$ cat src/rtl/serial_sub_defs.sv
// Shared definitions for the bit-serial subtractor: FSM state encodings and
// the default operand width.
package serial_sub_defs;

    typedef enum logic [1:0] {
        S_IDLE = 2'd0,
        S_RUN  = 2'd1,
        S_DONE = 2'd2
    } state_t;

    localparam int DEFAULT_WIDTH = 8;

endpackage

$ cat src/rtl/full_subtractor.sv
// One-bit full-subtractor cell: d = a - b - bin, with borrow out.
// Purely combinational so it can be reused by ripple subtractors.
module full_subtractor (
    input  logic a,
    input  logic b,
    input  logic bin,
    output logic d,
    output logic bout
);

    assign d    = a ^ b ^ bin;
    assign bout = (~a & b) | (~(a ^ b) & bin);

endmodule

$ cat src/rtl/serial_subtractor.sv
// Bit-serial LSB-first subtractor (diff = a - b) with valid/ready handshakes.
// Define SERIAL_SUB_SIGNED_OVF_EN to add the signed-overflow output ovf.
module serial_subtractor
    import serial_sub_defs::*;
#(
    parameter int WIDTH = DEFAULT_WIDTH,
    parameter int CNT_W = $clog2(WIDTH) + 1
) (
    input  logic             clk,
    input  logic             rst,
    input  logic             in_valid,
    output logic             in_ready,
    input  logic [WIDTH-1:0] a,
    input  logic [WIDTH-1:0] b,
    output logic             out_valid,
    input  logic             out_ready,
    output logic [WIDTH-1:0] diff,
`ifdef SERIAL_SUB_SIGNED_OVF_EN
    output logic             ovf,
`endif
    output logic             borrow_out
);

    state_t           r_state;
    state_t           w_state_next;
    logic [WIDTH-1:0] r_sa;
    logic [WIDTH-1:0] r_sb;
    logic             r_bin;
    logic [CNT_W-1:0] r_cnt;
    logic [WIDTH-1:0] r_diff;
    logic             r_borrow;
    logic             w_d;
    logic             w_bout;
    logic             w_last;
`ifdef SERIAL_SUB_SIGNED_OVF_EN
    logic             r_a_msb;
    logic             r_b_msb;
    logic             r_ovf;
`endif

    full_subtractor u_cell (
        .a    (r_sa[0]),
        .b    (r_sb[0]),
        .bin  (r_bin),
        .d    (w_d),
        .bout (w_bout)
    );

    assign w_last = (r_cnt == CNT_W'(WIDTH - 1));

    always_ff @(posedge clk or posedge rst) begin
        if (rst) begin
            r_state <= S_IDLE;
        end else begin
            r_state <= w_state_next;
        end
    end

    always_comb begin
        w_state_next = r_state;
        case (r_state)
            S_IDLE:  if (in_valid)  w_state_next = S_RUN;
            S_RUN:   if (w_last)    w_state_next = S_DONE;
            S_DONE:  if (out_ready) w_state_next = S_IDLE;
            default:                w_state_next = S_IDLE;
        endcase
    end

    // Result bits shift into the vacated MSB end of r_sa, so the visible diff
    // keeps the previous result until the last bit lands.
    always_ff @(posedge clk or posedge rst) begin
        if (rst) begin
            r_sa     <= '0;
            r_sb     <= '0;
            r_bin    <= 1'b0;
            r_cnt    <= '0;
            r_diff   <= '0;
            r_borrow <= 1'b0;
`ifdef SERIAL_SUB_SIGNED_OVF_EN
            r_a_msb  <= 1'b0;
            r_b_msb  <= 1'b0;
            r_ovf    <= 1'b0;
`endif
        end else begin
            case (r_state)
                S_IDLE: begin
                    if (in_valid) begin
                        r_sa    <= a;
                        r_sb    <= b;
                        r_bin   <= 1'b0;
                        r_cnt   <= '0;
`ifdef SERIAL_SUB_SIGNED_OVF_EN
                        r_a_msb <= a[WIDTH-1];
                        r_b_msb <= b[WIDTH-1];
`endif
                    end
                end
                S_RUN: begin
                    r_sa  <= {w_d, r_sa[WIDTH-1:1]};
                    r_sb  <= {1'b0, r_sb[WIDTH-1:1]};
                    r_bin <= w_bout;
                    r_cnt <= r_cnt + 1'b1;
                    if (w_last) begin
                        r_diff   <= {w_d, r_sa[WIDTH-1:1]};
                        r_borrow <= w_bout;
`ifdef SERIAL_SUB_SIGNED_OVF_EN
                        r_ovf    <= (r_a_msb ^ r_b_msb) & (r_a_msb ^ w_d);
`endif
                    end
                end
                default: ;
            endcase
        end
    end

    assign in_ready   = (r_state == S_IDLE);
    assign out_valid  = (r_state == S_DONE);
    assign diff       = r_diff;
    assign borrow_out = r_borrow;
`ifdef SERIAL_SUB_SIGNED_OVF_EN
    assign ovf        = r_ovf;
`endif

endmodule

$ cat config.mk
export PLATFORM = asap7
export DESIGN_NAME = serial_subtractor
export DESIGN_NICKNAME = d
export VERILOG_FILES = /design/src/rtl/serial_sub_defs.sv /design/src/rtl/full_subtractor.sv /design/src/rtl/serial_subtractor.sv
export SDC_FILE = /design/constraint.sdc
export NUM_CORES = 1
export LEC_CHECK = 0
export BUFFER_PORTS_ARGS = -buffer_cell BUFx4_ASAP7_75t_R
export CELL_PAD_IN_SITES_DETAIL_PLACEMENT = 2
export CELL_PAD_IN_SITES_GLOBAL_PLACEMENT = 2
export CORE_MARGIN = 3
export CORE_UTILIZATION = 38
export CORNER = TC
export CTS_CLUSTER_DIAMETER = 25
export DETAILED_ROUTE_END_ITERATION = 16
export HOLD_SLACK_MARGIN = 10.0
export PLACE_DENSITY = 0.78
export SLEW_MARGIN = 25
export SYNTH_ARGS = -nofsm -noshare
export SYNTH_HDL_FRONTEND = slang
export SYNTH_HIERARCHICAL = 1
export SYNTH_MINIMUM_KEEP_SIZE = 0
export SYNTH_SLANG_ARGS = --single-unit
$ cat constraint.sdc
# times in ps, capacitances in fF
create_clock -name clk -period 281 [get_ports clk]
set_clock_uncertainty 10 [all_clocks]
set_input_delay 28.1 -clock clk [delete_from_list [all_inputs] [get_ports clk]]
set_output_delay 28.1 -clock clk [all_outputs]
set_load 2 [all_outputs]
$ cat asap7_excerpts/config.mk
# Some lines of asap7/config.mk
# The design's config.mk overrides what is set with ?=.
export DONT_USE_CELLS          = *x1p*_ASAP7* *xp*_ASAP7*
export DONT_USE_CELLS          += SDF* ICG*
export MIN_ROUTING_LAYER       ?= M2
export MIN_CLK_ROUTING_LAYER   ?= M4
export MAX_ROUTING_LAYER       ?= M7
$ cat asap7_excerpts/tech.lef
# Some lines of asap7/lef/asap7_tech_1x_201209.lef
LAYER M2
  TYPE ROUTING ;
  DIRECTION HORIZONTAL ;
  WIDTH 0.018 ;
  PITCH 0.045 0.036 ;
END M2
LAYER M3
  TYPE ROUTING ;
  DIRECTION VERTICAL ;
  PITCH 0.036 ;
  WIDTH 0.018 ;
END M3
LAYER M4
  TYPE ROUTING ;
  DIRECTION HORIZONTAL ;
  PITCH 0.048 ;
  WIDTH 0.024 ;
END M4
LAYER M5
  TYPE ROUTING ;
  DIRECTION VERTICAL ;
  PITCH 0.048 ;
  WIDTH 0.024 ;
END M5
LAYER M6
  TYPE ROUTING ;
  DIRECTION HORIZONTAL ;
  PITCH 0.064 ;
  WIDTH 0.032 ;
END M6
LAYER M7
  TYPE ROUTING ;
  DIRECTION VERTICAL ;
  PITCH 0.064 ;
  WIDTH 0.032 ;
  TYPE ROUTING ;
  DIRECTION VERTICAL ;
END M7
# Some lines of asap7/lef/asap7sc7p5t_28_R_1x_220121a.lef
SITE asap7sc7p5t
  CLASS CORE ;
  SIZE 0.054 BY 0.270 ;
END asap7sc7p5t
$ cat asap7_excerpts/setRC.tcl
# Some lines of asap7/setRC.tcl
# Resistance in kohm and capacitance in fF, per um of wire. Final timing uses extracted values instead.
set_layer_rc -layer M2 -resistance 4.62311E-02 -capacitance 1.84542E-01
set_layer_rc -layer M3 -resistance 3.63251E-02 -capacitance 1.53955E-01
set_layer_rc -layer M4 -resistance 2.03083E-02 -capacitance 1.89434E-01
set_layer_rc -layer M5 -resistance 1.93005E-02 -capacitance 1.71593E-01
set_layer_rc -layer M6 -resistance 1.18619E-02 -capacitance 1.76146E-01
set_layer_rc -layer M7 -resistance 1.25311E-02 -capacitance 1.47030E-01
set_wire_rc -signal -resistance 3.23151E-02 -capacitance 1.73323E-01
set_wire_rc -clock -resistance 5.13971E-02 -capacitance 1.44549E-01
$ cat asap7_excerpts/cells.lib
/* Excerpt of the cell library that the flow read, with its values unchanged. It holds, for a
   selection of cell families, the type with the most instances after synthesis (run 1). It also
   covers part of the worst setup path after synthesis (run 1). Delay tables are given for some arcs
   of that path, cut to the rows and columns near its slews and loads. Where several tables fit an
   arc's edges, the slowest sets its delay; tables that set no delay on this path are left out.
   Units and nominal conditions, the same in each file, are given once. Other cells, attributes and
   tables are omitted. */
/* asap7/lib/NLDM/asap7sc7p5t_AO_RVT_TT_nldm_211120.lib.gz */
library (asap7sc7p5t_AO_RVT_TT_nldm_211120) {
  delay_model : table_lookup;
  capacitive_load_unit (1,ff);
  leakage_power_unit : "1pW";
  time_unit : "1ps";
  voltage_unit : "1V";
  input_threshold_pct_fall : 50;
  input_threshold_pct_rise : 50;
  nom_temperature : 25;
  nom_voltage : 0.7;
  output_threshold_pct_fall : 50;
  output_threshold_pct_rise : 50;
  slew_lower_threshold_pct_fall : 10;
  slew_lower_threshold_pct_rise : 10;
  slew_upper_threshold_pct_fall : 90;
  slew_upper_threshold_pct_rise : 90;
  operating_conditions (PVT_0P7V_25C) {
    process : 1;
    temperature : 25;
    voltage : 0.7;
  }
  lu_table_template (delay_template_7x7_x1) {
    variable_1 : input_net_transition;
    variable_2 : total_output_net_capacitance;
  }
  cell (AO221x2_ASAP7_75t_R) {
    area : 0.16038;
    pin (Y) {
      direction : output;
      function : "(A1 * A2) + (B1 * B2) + (C)";
      max_capacitance : 92.16;
      timing () {
        related_pin : "C";
        timing_sense : positive_unate;
        timing_type : combinational;
        when : "(A1 * !A2 * !B1 * !B2)";
        cell_rise (delay_template_7x7_x1) {
          index_1 ("10, 20, 40, 80");
          index_2 ("1.44, 2.88");
          values ( \
            "22.423, 25.9632", \
            "25.9611, 29.4752", \
            "32.2918, 35.8479", \
            "41.3558, 45.1017" \
          );
        }
      }
    }
    pin (A1) {
      direction : input;
      capacitance : 0.47135;
    }
    pin (A2) {
      direction : input;
      capacitance : 0.437134;
    }
    pin (B1) {
      direction : input;
      capacitance : 0.517559;
    }
    pin (B2) {
      direction : input;
      capacitance : 0.484716;
    }
    pin (C) {
      direction : input;
      capacitance : 0.481283;
    }
  }
  cell (AOI21x1_ASAP7_75t_R) {
    area : 0.11664;
    leakage_power () {
      value : 126.959;
    }
    pin (Y) {
      direction : output;
      function : "(!A1 * !B) + (!A2 * !B)";
      max_capacitance : 23.04;
    }
    pin (A1) {
      direction : input;
      capacitance : 1.11252;
    }
    pin (A2) {
      direction : input;
      capacitance : 0.963289;
    }
    pin (B) {
      direction : input;
      capacitance : 1.13437;
    }
  }
}
/* asap7/lib/NLDM/asap7sc7p5t_INVBUF_RVT_TT_nldm_220122.lib.gz */
library (asap7sc7p5t_INVBUF_RVT_TT_nldm_211120) {
  lu_table_template (delay_template_7x7_x1) {
    variable_1 : input_net_transition;
    variable_2 : total_output_net_capacitance;
  }
  cell (INVx1_ASAP7_75t_R) {
    area : 0.04374;
    leakage_power () {
      value : 51.1588;
    }
    pin (Y) {
      direction : output;
      function : "!A";
      max_capacitance : 46.08;
      timing () {
        related_pin : "A";
        timing_sense : negative_unate;
        timing_type : combinational;
        cell_rise (delay_template_7x7_x1) {
          index_1 ("20, 40, 80");
          index_2 ("2.88, 5.76, 11.52");
          values ( \
            "21.1646, 32.4575, 55.0418", \
            "28.2361, 39.9619, 62.513", \
            "38.7407, 54.3196, 77.9532" \
          );
        }
      }
    }
    pin (A) {
      direction : input;
      capacitance : 0.619928;
    }
  }
}
/* asap7/lib/NLDM/asap7sc7p5t_SEQ_RVT_TT_nldm_220123.lib */
library (asap7sc7p5t_SEQ_RVT_TT_nldm_220123) {
  lu_table_template (delay_template_7x7) {
    variable_1 : input_net_transition;
    variable_2 : total_output_net_capacitance;
  }
  cell (DFFASRHQNx1_ASAP7_75t_R) {
    area : 0.37908;
    leakage_power () {
      value : 288.555;
    }
    pin (QN) {
      direction : output;
      function : "IQN";
      max_capacitance : 46.08;
      timing () {
        related_pin : "CLK";
        timing_sense : non_unate;
        timing_type : rising_edge;
        cell_fall (delay_template_7x7) {
          index_1 ("5, 10");
          index_2 ("0.72, 1.44, 2.88");
          values ( \
            "52.3163, 58.133, 67.2161", \
            "54.0278, 59.8579, 68.9454" \
          );
        }
      }
    }
    pin (CLK) {
      direction : input;
      capacitance : 0.462899;
    }
    pin (D) {
      direction : input;
      capacitance : 0.561679;
    }
    pin (RESETN) {
      direction : input;
      capacitance : 0.73979;
    }
    pin (SETN) {
      direction : input;
      capacitance : 1.07945;
    }
    ff (IQN,IQNN) {
      clear : "!SETN";
      clocked_on : "CLK";
      next_state : "!D";
      preset : "!RESETN";
    }
  }
}
/* asap7/lib/NLDM/asap7sc7p5t_SIMPLE_RVT_TT_nldm_211120.lib.gz */
library (asap7sc7p5t_SIMPLE_RVT_TT_nldm_211120) {
  lu_table_template (delay_template_7x7_x1) {
    variable_1 : input_net_transition;
    variable_2 : total_output_net_capacitance;
  }
  cell (AND4x1_ASAP7_75t_R) {
    area : 0.10206;
    pin (Y) {
      direction : output;
      function : "(A * B * C * D)";
      max_capacitance : 46.08;
      timing () {
        related_pin : "C";
        timing_sense : positive_unate;
        timing_type : combinational;
        cell_rise (delay_template_7x7_x1) {
          index_1 ("20, 40");
          index_2 ("0.72, 1.44, 2.88");
          values ( \
            "31.9729, 36.1195, 43.0939", \
            "35.315, 39.5005, 46.5106" \
          );
        }
      }
    }
    pin (A) {
      direction : input;
      capacitance : 0.59462;
    }
    pin (B) {
      direction : input;
      capacitance : 0.552521;
    }
    pin (C) {
      direction : input;
      capacitance : 0.549304;
    }
    pin (D) {
      direction : input;
      capacitance : 0.567779;
    }
  }
}
# --- Use of the excerpt's cells after synthesis (run 1) ---
synth_cells_by_type:
  columns: ["lib_cell", "count", "total_area_um2"]
  rows:
  - ["DFFASRHQNx1", 32, 12.131]
  - ["INVx1", 32, 1.400]
  - ["AOI21x1", 21, 2.449]
  - ["AND4x1", 2, 0.204]
  - ["AO221x2", 1, 0.160]
  - ["other types (24)", 84, 8.325]
  - ["all cells", 172, 24.669]

# --- Worst setup path after synthesis (run 1), arc by arc ---
# Ideal clock, no wire load.
synth_launch:
  path_kind: "register to register"
  launch_clock_arrival_ps: 0.0
synth_path_arcs:
  columns: ["lib_cell", "arc", "edge_in_out", "input_transition_ps", "load_cap_fF", "arc_delay_ps", "t_out_ps"]
  rows:
  - ["DFFASRHQNx1", "CLK->QN", "rise->fall", 0.0, 1.71, 58.1, 58.1]
  - ["INVx1", "A->Y", "fall->rise", 29.7, 4.74, 32.0, 90.1]
  - ["AND2x2", "B->Y", "rise->rise", 46.3, 3.67, 35.7, 125.8]
  - ["AND4x1", "C->Y", "rise->rise", 22.1, 0.63, 31.8, 157.6]
  - ["BUFx5", "A->Y", "rise->rise", 14.4, 8.37, 29.0, 186.5]
  - ["AO221x2", "C->Y", "rise->rise", 21.0, 0.56, 24.1, 210.7]
synth_capture:
  arrival_time_ps: 210.7
  required_time_ps: 250.4
  setup_slack_ps: 39.7

==> flow_metrics.env, run 1 <==
export IMPL_status="completed"
export IMPL_crit_path_max_fanout=10
export IMPL_synth_cell_type_count=29
export IMPL_setup_tns_ps=0
export IMPL_power_density_nw_per_um2=25400
export IMPL_grtUsageTotal=0.0397
export IMPL_seqPwrFrac=0.352
export IMPL_critPathLaunchType="flip-flop"
export IMPL_dp_hpwl_um=492
export IMPL_synth_top_cell_area_share=0.492
export IMPL_cap_violations=0
export IMPL_gp_congestion=0.534
export IMPL_grt_pass1_wl_um=986
export IMPL_combPwrFrac=0.539
export IMPL_vias=1847
export IMPL_layout_nets=278
export IMPL_rrSetupSlack_ps=21
export IMPL_tritoncts="done"
export IMPL_h_tree_depth=2
export IMPL_fin_ws_ps=20.7
export IMPL_seq_area_frac_synth=0.492
export IMPL_swShare=0.376
export IMPL_cts_resized=0
export IMPL_clk_latency_ps=51
export IMPL_start_util=0.408
export IMPL_multi_input_area_um2=9.74
export IMPL_max_stage_delay_ps=77
export IMPL_pwr_share_clk=0.109
export IMPL_cts_buffer_depth=2
export IMPL_die_width_um=14.1
export IMPL_synth_async_reset_ratio=1.00
export IMPL_ys_flop_type="DFFASRHQNx1"
export IMPL_grt_max_degree=33
export IMPL_irDropWorstVdd_mv=3.95
export IMPL_relSlewSlack=0.690
export IMPL_synth_area_leader_cell="DFFASRHQNx1"
export IMPL_ant_nets=0
export IMPL_area_growth_pct=32.0
export IMPL_arrival_ps=284
export IMPL_slew_viol_final=0
export IMPL_die_area_um2=198
export IMPL_clk_pin_slew_ps=30
export IMPL_core_um2=60.4
export IMPL_drcViolationCount=0
export IMPL_hold_class="input pin to flip-flop"
export IMPL_synth_area_top_cells="DFFASRHQNx1, AOI21x1, OA211x2, INVx1, OR3x1"
export IMPL_ios=31
export IMPL_synthCells=172
export IMPL_power_total_uw=828
export IMPL_grt_overflow_total=0
export IMPL_rsz0062_at_grt="false"
export IMPL_p_int_uw=516
export IMPL_cp_top_family="simple AND/OR/NAND/NOR gates"
export IMPL_synth_area_um2=24.7
export IMPL_crit_slowest_cell="DFFASRHQNx1"
export IMPL_cp_end_kind="flip-flop"
export IMPL_portBuffers=30
export IMPL_wire_per_inst_um=2.04
export IMPL_instances_no_fill=314
export IMPL_ff_latch_area_um2=12.1
export IMPL_diodes=0
export IMPL_tightest_slew_ps=99.2
export IMPL_viasPerCell=5.88
export IMPL_core_rowCount=28
export IMPL_worstPathRequired_ps=305
export IMPL_cts_root_buf="BUFx2"
export IMPL_synthTopCellsByCount="DFFASRHQNx1, INVx1, AOI21x1"
export IMPL_drive_gt1_frac=0.403
export IMPL_cp_num_buf_inv=0
export IMPL_path_class="flip-flop to flip-flop"
export IMPL_ys_ff_latch=32
export IMPL_p_sw_uw=311
export IMPL_drtPass1Iterations=2
export IMPL_cts_buffers=5
export IMPL_grt_pass1_vias=1902
export IMPL_fillers=431
export IMPL_yosys_warnings=33
export IMPL_setup_violations_final=0
export IMPL_die_h_um=14.1
export IMPL_place_ws_ps=12.0
export IMPL_cts_sinks=32
export IMPL_placed_cells=287
export IMPL_drtIter0Drc=28
export IMPL_layout_min_cycle_time_ps=260
export IMPL_fin_hold_ws_ps=19.3
export IMPL_drt_wl_total_um=639
export IMPL_finalCritPeriodShare=0.926
export IMPL_finalHoldViolCount=0
export IMPL_max_freq_ghz=3.84
export IMPL_p_leak_uw=0.0217
export IMPL_synth_avg_cell_area_um2=0.143
export IMPL_path_cells="OR3x1, OR4x1, AND2x2, AOI21x1"
kinds of logic (layout without fill, tap and decap cells):
family / after synthesis / in the layout / share of synthesized area
AO/OA/AOI/OAI: 52 / 52 / 0.239
buffers and inverters: 46 / 101 / 0.112
AND/OR/NAND/NOR: 40 / 40 / 0.147
flip-flops: 32 / 32 / 0.492
adder cells (fa/ha/maj): 1 / 1 / 0.00827
other: 1 / 32 / 0.00177
routing by layer:
metal / track usage / wire length, µm / up-vias
M2: 0.0715 / 224 / 1043
M4: 0.0196 / 48 / 28
M3: 0.0859 / 328 / 74
M6: 0 / 0 / 0
M7: 0 / 0 / -
M5: 0.0155 / 38 / 2
M1: - / - / 700
through the flow:
step	area, µm²	utilization
finish	32.6	0.539
global route	32.6	0.539
CTS	32.3	0.534
detailed placement	30.4	0.503
global placement	30.4	0.503
floorplan	26.0	-
path summary, 6_finish.rpt:
kind | start | endpoint | cells after the start
min in group asynchronous | rst | r_bin | 4
worst max-delay path | r_cnt[2] | diff[3] | 4
worst max register to register | r_cnt[2] | diff[3] | 4
worst min-delay path | in_valid | r_sb[2] | 4
max in group asynchronous | rst | r_sb[4] | 4
worst min register to register | r_sb[6] | r_sb[6] | 1
worst min-delay path, stage by stage:
cell,delay (ps)
BUFx4,24
OAI21x1,14
BUFx3,22
AOI21x1,10
state kept, by name (all words and copies together), names as in the netlist:
name	cells
r_cnt	4
r_sa	8
diff	8
r_sb	8
r_state	2
borrow_out	1
r_bin	1
layout by cell type (no fill, tap or decap):
cell type,netlist,routed
BUFx4,0,30
BUFx2,5,23
INVx3,2,3
OA211x2,14,14
TIEHIx1,1,32
FAx1,1,1
AND2x4,1,1
OAI21x1,2,2
INVx4,1,1
NAND2x1,4,4
OAI22x1,1,1
AND2x2,9,9
INVx1,32,32
AND3x1,2,2
AOI21x1,21,21
AO21x1,4,4
AND4x1,2,2
OR4x1,1,1
BUFx8,1,2
BUFx3,2,10
AO221x2,1,1
OR4x2,1,1
OR3x1,15,15
OR2x2,1,1
AO32x1,1,1
OA21x2,8,8
NOR2x1,4,4
DFFASRHQNx1,32,32
power groups by stage:
stage / logic, µW / clock network (µW) / registers, µW
after floorplan: 367 / 0 / 288
after global placement: 432 / 0 / 297
after detailed placement: 443 / 0 / 299
after CTS: 447 / 91.3 / 294
after global routing: 470 / 96.2 / 297
final: 446 / 90.3 / 292
area by class of cell:
class | instances | area share
multi-input combinational | 93 | 0.299
sequential | 32 | 0.372
timing repair buffer | 58 | 0.161
tap | 56 | 0.0501
inverter | 35 | 0.0501
clock buffer | 7 | 0.0219
clock inverter | 1 | 0.00224
tie | 32 | 0.0430
repair_timing:
item | CTS | global route
setup buffers | 0 | 1
hold buffers | 15 | 3
setup endpoints to repair | 0 | 1
hold endpoints to repair | 45 | 3
Power figures use the tool's default switching activity.
==> run 2, diff against run 1 <==
--- a/config.mk
+++ b/config.mk
@@ -5,6 +5,7 @@
 export SDC_FILE = /design/constraint.sdc
 export NUM_CORES = 1
 export LEC_CHECK = 0
+export ABC_AREA = 1
 export BUFFER_PORTS_ARGS = -buffer_cell BUFx4_ASAP7_75t_R
 export CELL_PAD_IN_SITES_DETAIL_PLACEMENT = 2
 export CELL_PAD_IN_SITES_GLOBAL_PLACEMENT = 2
@@ -14,7 +15,7 @@
 export CTS_CLUSTER_DIAMETER = 25
 export DETAILED_ROUTE_END_ITERATION = 16
 export HOLD_SLACK_MARGIN = 10.0
-export PLACE_DENSITY = 0.78
+export PLACE_DENSITY = 0.77
 export SLEW_MARGIN = 25
 export SYNTH_ARGS = -nofsm -noshare
 export SYNTH_HDL_FRONTEND = slang
==> run 2 against run 1 <==
Effect of this change: sequential share of layout area fell by 4.0 points; critical path depth is the same; fmax down 3.0%; non-clock buffer count is 4 higher; area after synthesis is 15% higher; first-iteration DRC count fell by 54%; combinational power is 3% higher.
==> flow_metrics.env, run 2 <==
export IMPL_status="completed"
export IMPL_placed_cells=324
export IMPL_synth_async_reset_ratio=1.00
export IMPL_tightest_slew_ps=111
export IMPL_die_h_um=14.7
export IMPL_synth_area_top_cells="DFFASRHQNx1, NAND2x1, AOI21x1, OAI21x1, NAND3x1"
export IMPL_start_util=0.396
export IMPL_seq_area_frac_synth=0.426
export IMPL_ys_ff_latch=32
export IMPL_path_class="flip-flop to primary output"
export IMPL_cp_end_kind="primary output"
export IMPL_wire_per_inst_um=1.78
export IMPL_rsz0062_at_grt="false"
export IMPL_finalCritPeriodShare=0.955
export IMPL_layout_nets=314
export IMPL_most_common_layout_cells="NAND2x1, DFFASRHQNx1, TIEHIx1"
export IMPL_crit_path_max_fanout=18
export IMPL_layout_min_cycle_time_ps=268
export IMPL_drcViolationCount=0
export IMPL_drt_wl_total_um=634
export IMPL_cts_sinks=32
export IMPL_area_growth_pct=28.1
export IMPL_synthTopCellsByCount="NAND2x1, DFFASRHQNx1, INVx1"
export IMPL_synthCells=203
export IMPL_ios=31
export IMPL_core_um2=71.9
export IMPL_power_density_nw_per_um2=22200
export IMPL_cts_buffers=5
export IMPL_synth_cell_type_count=26
export IMPL_drive_gt1_frac=0.330
export IMPL_arrival_ps=230
export IMPL_hold_class="input pin to async pin"
export IMPL_clk_latency_ps=51
export IMPL_viasPerCell=5.36
export IMPL_max_stage_delay_ps=81
export IMPL_grt_overflow_total=0
export IMPL_irDropWorstVdd_mv=4.46
export IMPL_synth_top_cell_area_share=0.426
export IMPL_setup_tns_ps=0
export IMPL_die_area_um2=215
export IMPL_vias=1908
export IMPL_critPathLaunchType="flip-flop"
export IMPL_grt_pass1_wl_um=1010
export IMPL_tritoncts="done"
export IMPL_h_tree_depth=2
export IMPL_grtUsageTotal=0.0370
export IMPL_worstPathRequired_ps=243
export IMPL_cp_num_buf_inv=3
export IMPL_drtIter0Drc=13
export IMPL_instances_no_fill=356
export IMPL_die_width_um=14.7
export IMPL_final_util=0.507
export IMPL_cap_violations=0
export IMPL_ant_nets=0
export IMPL_yosysMostFrequentCell="NAND2x1"
export IMPL_finalHoldViolCount=0
export IMPL_path_cells="INVx6, BUFx3, NOR2x1, BUFx4"
export IMPL_fin_area_um2=36.5
export IMPL_p_leak_uw=0.0254
export IMPL_synth_area_leader_cell="DFFASRHQNx1"
export IMPL_max_freq_ghz=3.73
export IMPL_yosys_warnings=33
export IMPL_crit_start="r_state[0]"
export IMPL_dp_hpwl_um=468
export IMPL_synth_avg_cell_area_um2=0.140
export IMPL_gp_congestion=0.524
export IMPL_cts_buffer_depth=2
export IMPL_cp_top_family="flip-flops"
export IMPL_mostFrequentLayoutCell="NAND2x1"
export IMPL_slew_viol_final=0
export IMPL_timing_rr_start="r_state[0]"
export IMPL_relSlewSlack=0.652
export IMPL_drtPass1Iterations=2
export IMPL_portBuffers=30
export IMPL_diodes=0
export IMPL_clk_pin_slew_ps=32
export IMPL_setup_violations_final=0
export IMPL_cts_root_buf="BUFx2"
export IMPL_synth_area_um2=28.5
export IMPL_core_rowCount=31
export IMPL_grt_pass1_vias=1996
export IMPL_crit_slowest_cell="DFFASRHQNx1"
export IMPL_power_total_uw=810
export IMPL_grt_max_degree=33
export IMPL_ys_flop_type="DFFASRHQNx1"
export IMPL_place_area_um2=33.9
[run 2: cell count changes after synthesis, sizes merged, moves of 9 or more]
cell and delta:
OR3 -14, OA211 -14, AO21 +11, NAND3 +9, NAND2 +42, OAI21 +12
[run 2: logic make-up (layout without fill, tap and decap cells)]
logic type	after synthesis	in the layout	synth area share
and+or+nand+nor	77	77	0.264
AOI/OAI and AO/OA	49	49	0.188
buffers and inverters	42	102	0.108
DFF	32	32	0.426
adders and majority gates	1	1	0.00717
other	1	32	0.00154
xor gates and xnor gates	1	1	0.00564
[run 2: per-layer routing]
metal  GRT usage  wire (µm)  vias up
M7             0          0        -
M5        0.0131         30        0
M1             -          -      774
M6             0          0        0
M3        0.0725        303       67
M4        0.0164         50       23
M2        0.0779        250     1044
[run 2: worst reg2reg max path: cells and delay by family (launching register included)]
kind | cells | stage delay [ps]
buf+inv | 3 | 92
compound gates | 1 | 12
flops | 1 | 79
simple gates | 3 | 49
[run 2: through the flow]
stage	setup WS (ps)	hold slack, ps
detailed placement	35.0	48.6
global route	1.83	21.6
finish	12.7	20.6
CTS	10.9	10.6
floorplan	67.2	24.5
global placement	37.5	49.6
[run 2: layout make-up]
class                           instances  area [µm²]
Fill cell                             500        35.4
Multi-Input combinational cell        128        13.3
Sequential cell                        32        12.1
Timing Repair Buffer                   62        5.54
Tap cell                               62        1.81
Inverter                               32        1.62
Tie cell                               32        1.40
Clock buffer                            8       0.685
[run 2: timing repair]
action,CTS,global route
setup buffers,2,0
endpoints found under the hold margin,40,1
gates resized for setup,0,1
hold buffers,21,1
endpoints found under the setup margin,1,1
[run 2: power breakdown]
group / leakage (µW) / switching, µW / internal (µW) / total, µW
clock network: 0.000716 / 44.9 / 36.9 / 81.8
logic: 0.0191 / 265 / 196 / 461
registers: 0.00562 / 43.4 / 224 / 268
total: 0.0254 / 353 / 457 / 810
[run 2: worst paths after layout]
check	slack (ps)	end	depth (start not counted)
worst max register to register	23	r_sa[2]	7
worst max-delay path	13	out_valid	4
max in group asynchronous	203	r_state[0]	4
worst min register to register	53	r_cnt[3]	1
min in group clk	24	r_sa[7]	6
worst min-delay path	21	r_sa[3]	4
==> run 3, diff against run 2 <==
--- a/config.mk
+++ b/config.mk
@@ -9,13 +9,14 @@
 export BUFFER_PORTS_ARGS = -buffer_cell BUFx4_ASAP7_75t_R
 export CELL_PAD_IN_SITES_DETAIL_PLACEMENT = 2
 export CELL_PAD_IN_SITES_GLOBAL_PLACEMENT = 2
+export CORE_ASPECT_RATIO = 0.9
 export CORE_MARGIN = 3
 export CORE_UTILIZATION = 38
 export CORNER = TC
 export CTS_CLUSTER_DIAMETER = 25
 export DETAILED_ROUTE_END_ITERATION = 16
 export HOLD_SLACK_MARGIN = 10.0
-export PLACE_DENSITY = 0.77
+export PLACE_DENSITY_LB_ADDON = 0.1
 export SLEW_MARGIN = 25
 export SYNTH_ARGS = -nofsm -noshare
 export SYNTH_HDL_FRONTEND = slang
==> constraint.sdc (replaced) <==
# times in ps, capacitances in fF
create_clock -name clk -period 281 [get_ports clk]
set_clock_uncertainty 10 [all_clocks]
set_input_delay 28.1 -clock clk [delete_from_list [all_inputs] [get_ports clk]]
set_output_delay 28.1 -clock clk [all_outputs]
set_load 1 [all_outputs]
==> run 3 against run 2 <==
Effect of this change: sequential cell count is the same; global-route usage hardly changed; hold slack worse by 8.4 ps; die area about the same; setup slack lost 0.34 ps; utilization grew 0.26 points; sequential share of layout area rose by 0.21 points; fmax down 0.13%; critical path type unchanged; largest cell class unchanged.
==> flow_metrics.env, run 3 (same netlist as run 2, synthesis figures left out) <==
export IMPL_layout_min_cycle_time_ps=269
export IMPL_drtPass1Iterations=2
export IMPL_dp_hpwl_um=465
export IMPL_swShare=0.429
export IMPL_fillers=517
export IMPL_setup_tns_ps=0
export IMPL_power_density_nw_per_um2=22300
export IMPL_grtUsageTotal=0.0369
export IMPL_die_width_um=15.1
export IMPL_max_freq_ghz=3.72
export IMPL_crit_slowest_cell="DFFASRHQNx1"
export IMPL_grt_pass1_vias=2003
export IMPL_relSlewSlack=0.649
export IMPL_hold_class="input pin to flip-flop"
export IMPL_place_area_um2=33.9
export IMPL_tightest_slew_ps=112
export IMPL_finalHoldViolCount=0
export IMPL_pwr_share_clk=0.106
export IMPL_layout_nets=311
export IMPL_tritoncts="done"
export IMPL_core_rowCount=29
export IMPL_crit_path_max_fanout=18
export IMPL_drtIter0Drc=26
export IMPL_wire_per_inst_um=1.80
export IMPL_status="completed"
export IMPL_most_common_layout_cells="NAND2x1, DFFASRHQNx1, TIEHIx1"
export IMPL_path_class="flip-flop to primary output"
export IMPL_slew_viol_final=0
export IMPL_cts_sinks=32
export IMPL_setup_violations_final=0
export IMPL_drive_gt1_frac=0.321
export IMPL_die_h_um=14.2
export IMPL_worstPathRequired_ps=243
export IMPL_die_area_um2=215
export IMPL_p_sw_uw=347
export IMPL_path_cells="INVx6, BUFx4f, NOR2x1, BUFx4"
export IMPL_grt_pass1_wl_um=1000
export IMPL_ios=31
export IMPL_ant_nets=0
export IMPL_grt_max_degree=33
export IMPL_h_tree_depth=2
export IMPL_critPathLaunchType="flip-flop"
export IMPL_combPwrFrac=0.562
export IMPL_area_growth_pct=27.3
export IMPL_irDropWorstVdd_mv=3.73
export IMPL_mostFrequentLayoutCell="NAND2x1"
export IMPL_seqPwrFrac=0.332
export IMPL_vias=1889
export IMPL_drcViolationCount=0
export IMPL_placed_cells=320
export IMPL_drt_wl_total_um=626
export IMPL_core_um2=71.0
export IMPL_start_util=0.401
export IMPL_p_leak_uw=0.0254
export IMPL_max_stage_delay_ps=84
export IMPL_rsz0062_at_grt="false"
export IMPL_grt_overflow_total=0
export IMPL_cts_root_buf="BUFx2"
export IMPL_diodes=0
export IMPL_p_int_uw=462
export IMPL_instances_no_fill=348
export IMPL_portBuffers=30
export IMPL_arrival_ps=231
export IMPL_viasPerCell=5.43
export IMPL_clk_latency_ps=51
export IMPL_gp_congestion=0.519
export IMPL_final_util=0.510
export IMPL_cap_violations=0
export IMPL_finalCritPeriodShare=0.956
export IMPL_cts_buffer_depth=2
export IMPL_fin_hold_ws_ps=12.2
export IMPL_clk_pin_slew_ps=30
export IMPL_cp_end_kind="primary output"
export IMPL_fin_area_um2=36.2
export IMPL_cts_buffers=5
run 3: layer usage:
layer  vias up  GRT usage  routed length [µm]
M7           -          0                   0
M6           0          0                   0
M5           0     0.0125                  25
M4          23     0.0188                  48
M3          59     0.0718                 296
M2        1040     0.0764                 257
M1         767          -                   -
run 3: through the flow:
| stage | setup WS (ps) | total power [µW] |
|---|---|---|
| 2_1_floorplan | 67.2 | 666 |
| 3_3_place_gp | 30.9 | 718 |
| 3_5_place_dp | 25.3 | 724 |
| 4_1_cts | 6.55 | 815 |
| 5_1_grt | 3.84 | 847 |
| 6_report | 12.4 | 809 |
run 3: worst paths after layout:
check	to	slack, ps	depth (start not counted)	startpoint
min	r_sa[6]	12	4	a[6]
min reg2reg	r_cnt[3]	53	1	r_cnt[3]
max reg2reg	r_sb[7]	20	6	r_state[1]
min in group asynchronous	r_cnt[2]	20	4	rst
max	out_valid	12	4	r_state[0]
max in group asynchronous	r_sb[7]	206	4	rst
run 3: layout make-up:
| type | count | area [µm²] | area share |
|---|---|---|---|
| inverter | 32 | 1.62 | 0.0447 |
| timing repair buffer | 59 | 5.39 | 0.149 |
| clock buffer | 7 | 0.714 | 0.0197 |
| sequential | 32 | 12.1 | 0.335 |
| tap | 58 | 1.69 | 0.0467 |
| tie | 32 | 1.40 | 0.0386 |
| multi-input combinational | 128 | 13.3 | 0.366 |
run 3: critical path, delay by kind of cell (launching register included):
kind / cells / cell delay (ps)
buffers and inverters: 3 / 75
and+or+nand+nor: 1 / 15
DFF: 1 / 84
run 3: power by group through the flow:
stage / clock network, µW / logic (µW) / registers [µW]
floorplan: 0 / 402 / 264
global placement: 0 / 445 / 273
detailed placement: 0 / 450 / 274
CTS: 86.8 / 459 / 269
global route: 90.3 / 484 / 273
finish: 86.1 / 454 / 268
run 3: repair_timing:
action	in CTS	in global routing
hold endpoints to repair	40	1
pin swaps	0	0
setup endpoints to repair	1	2
resized for setup	0	2
hold buffers	19	1
setup buffers	1	0
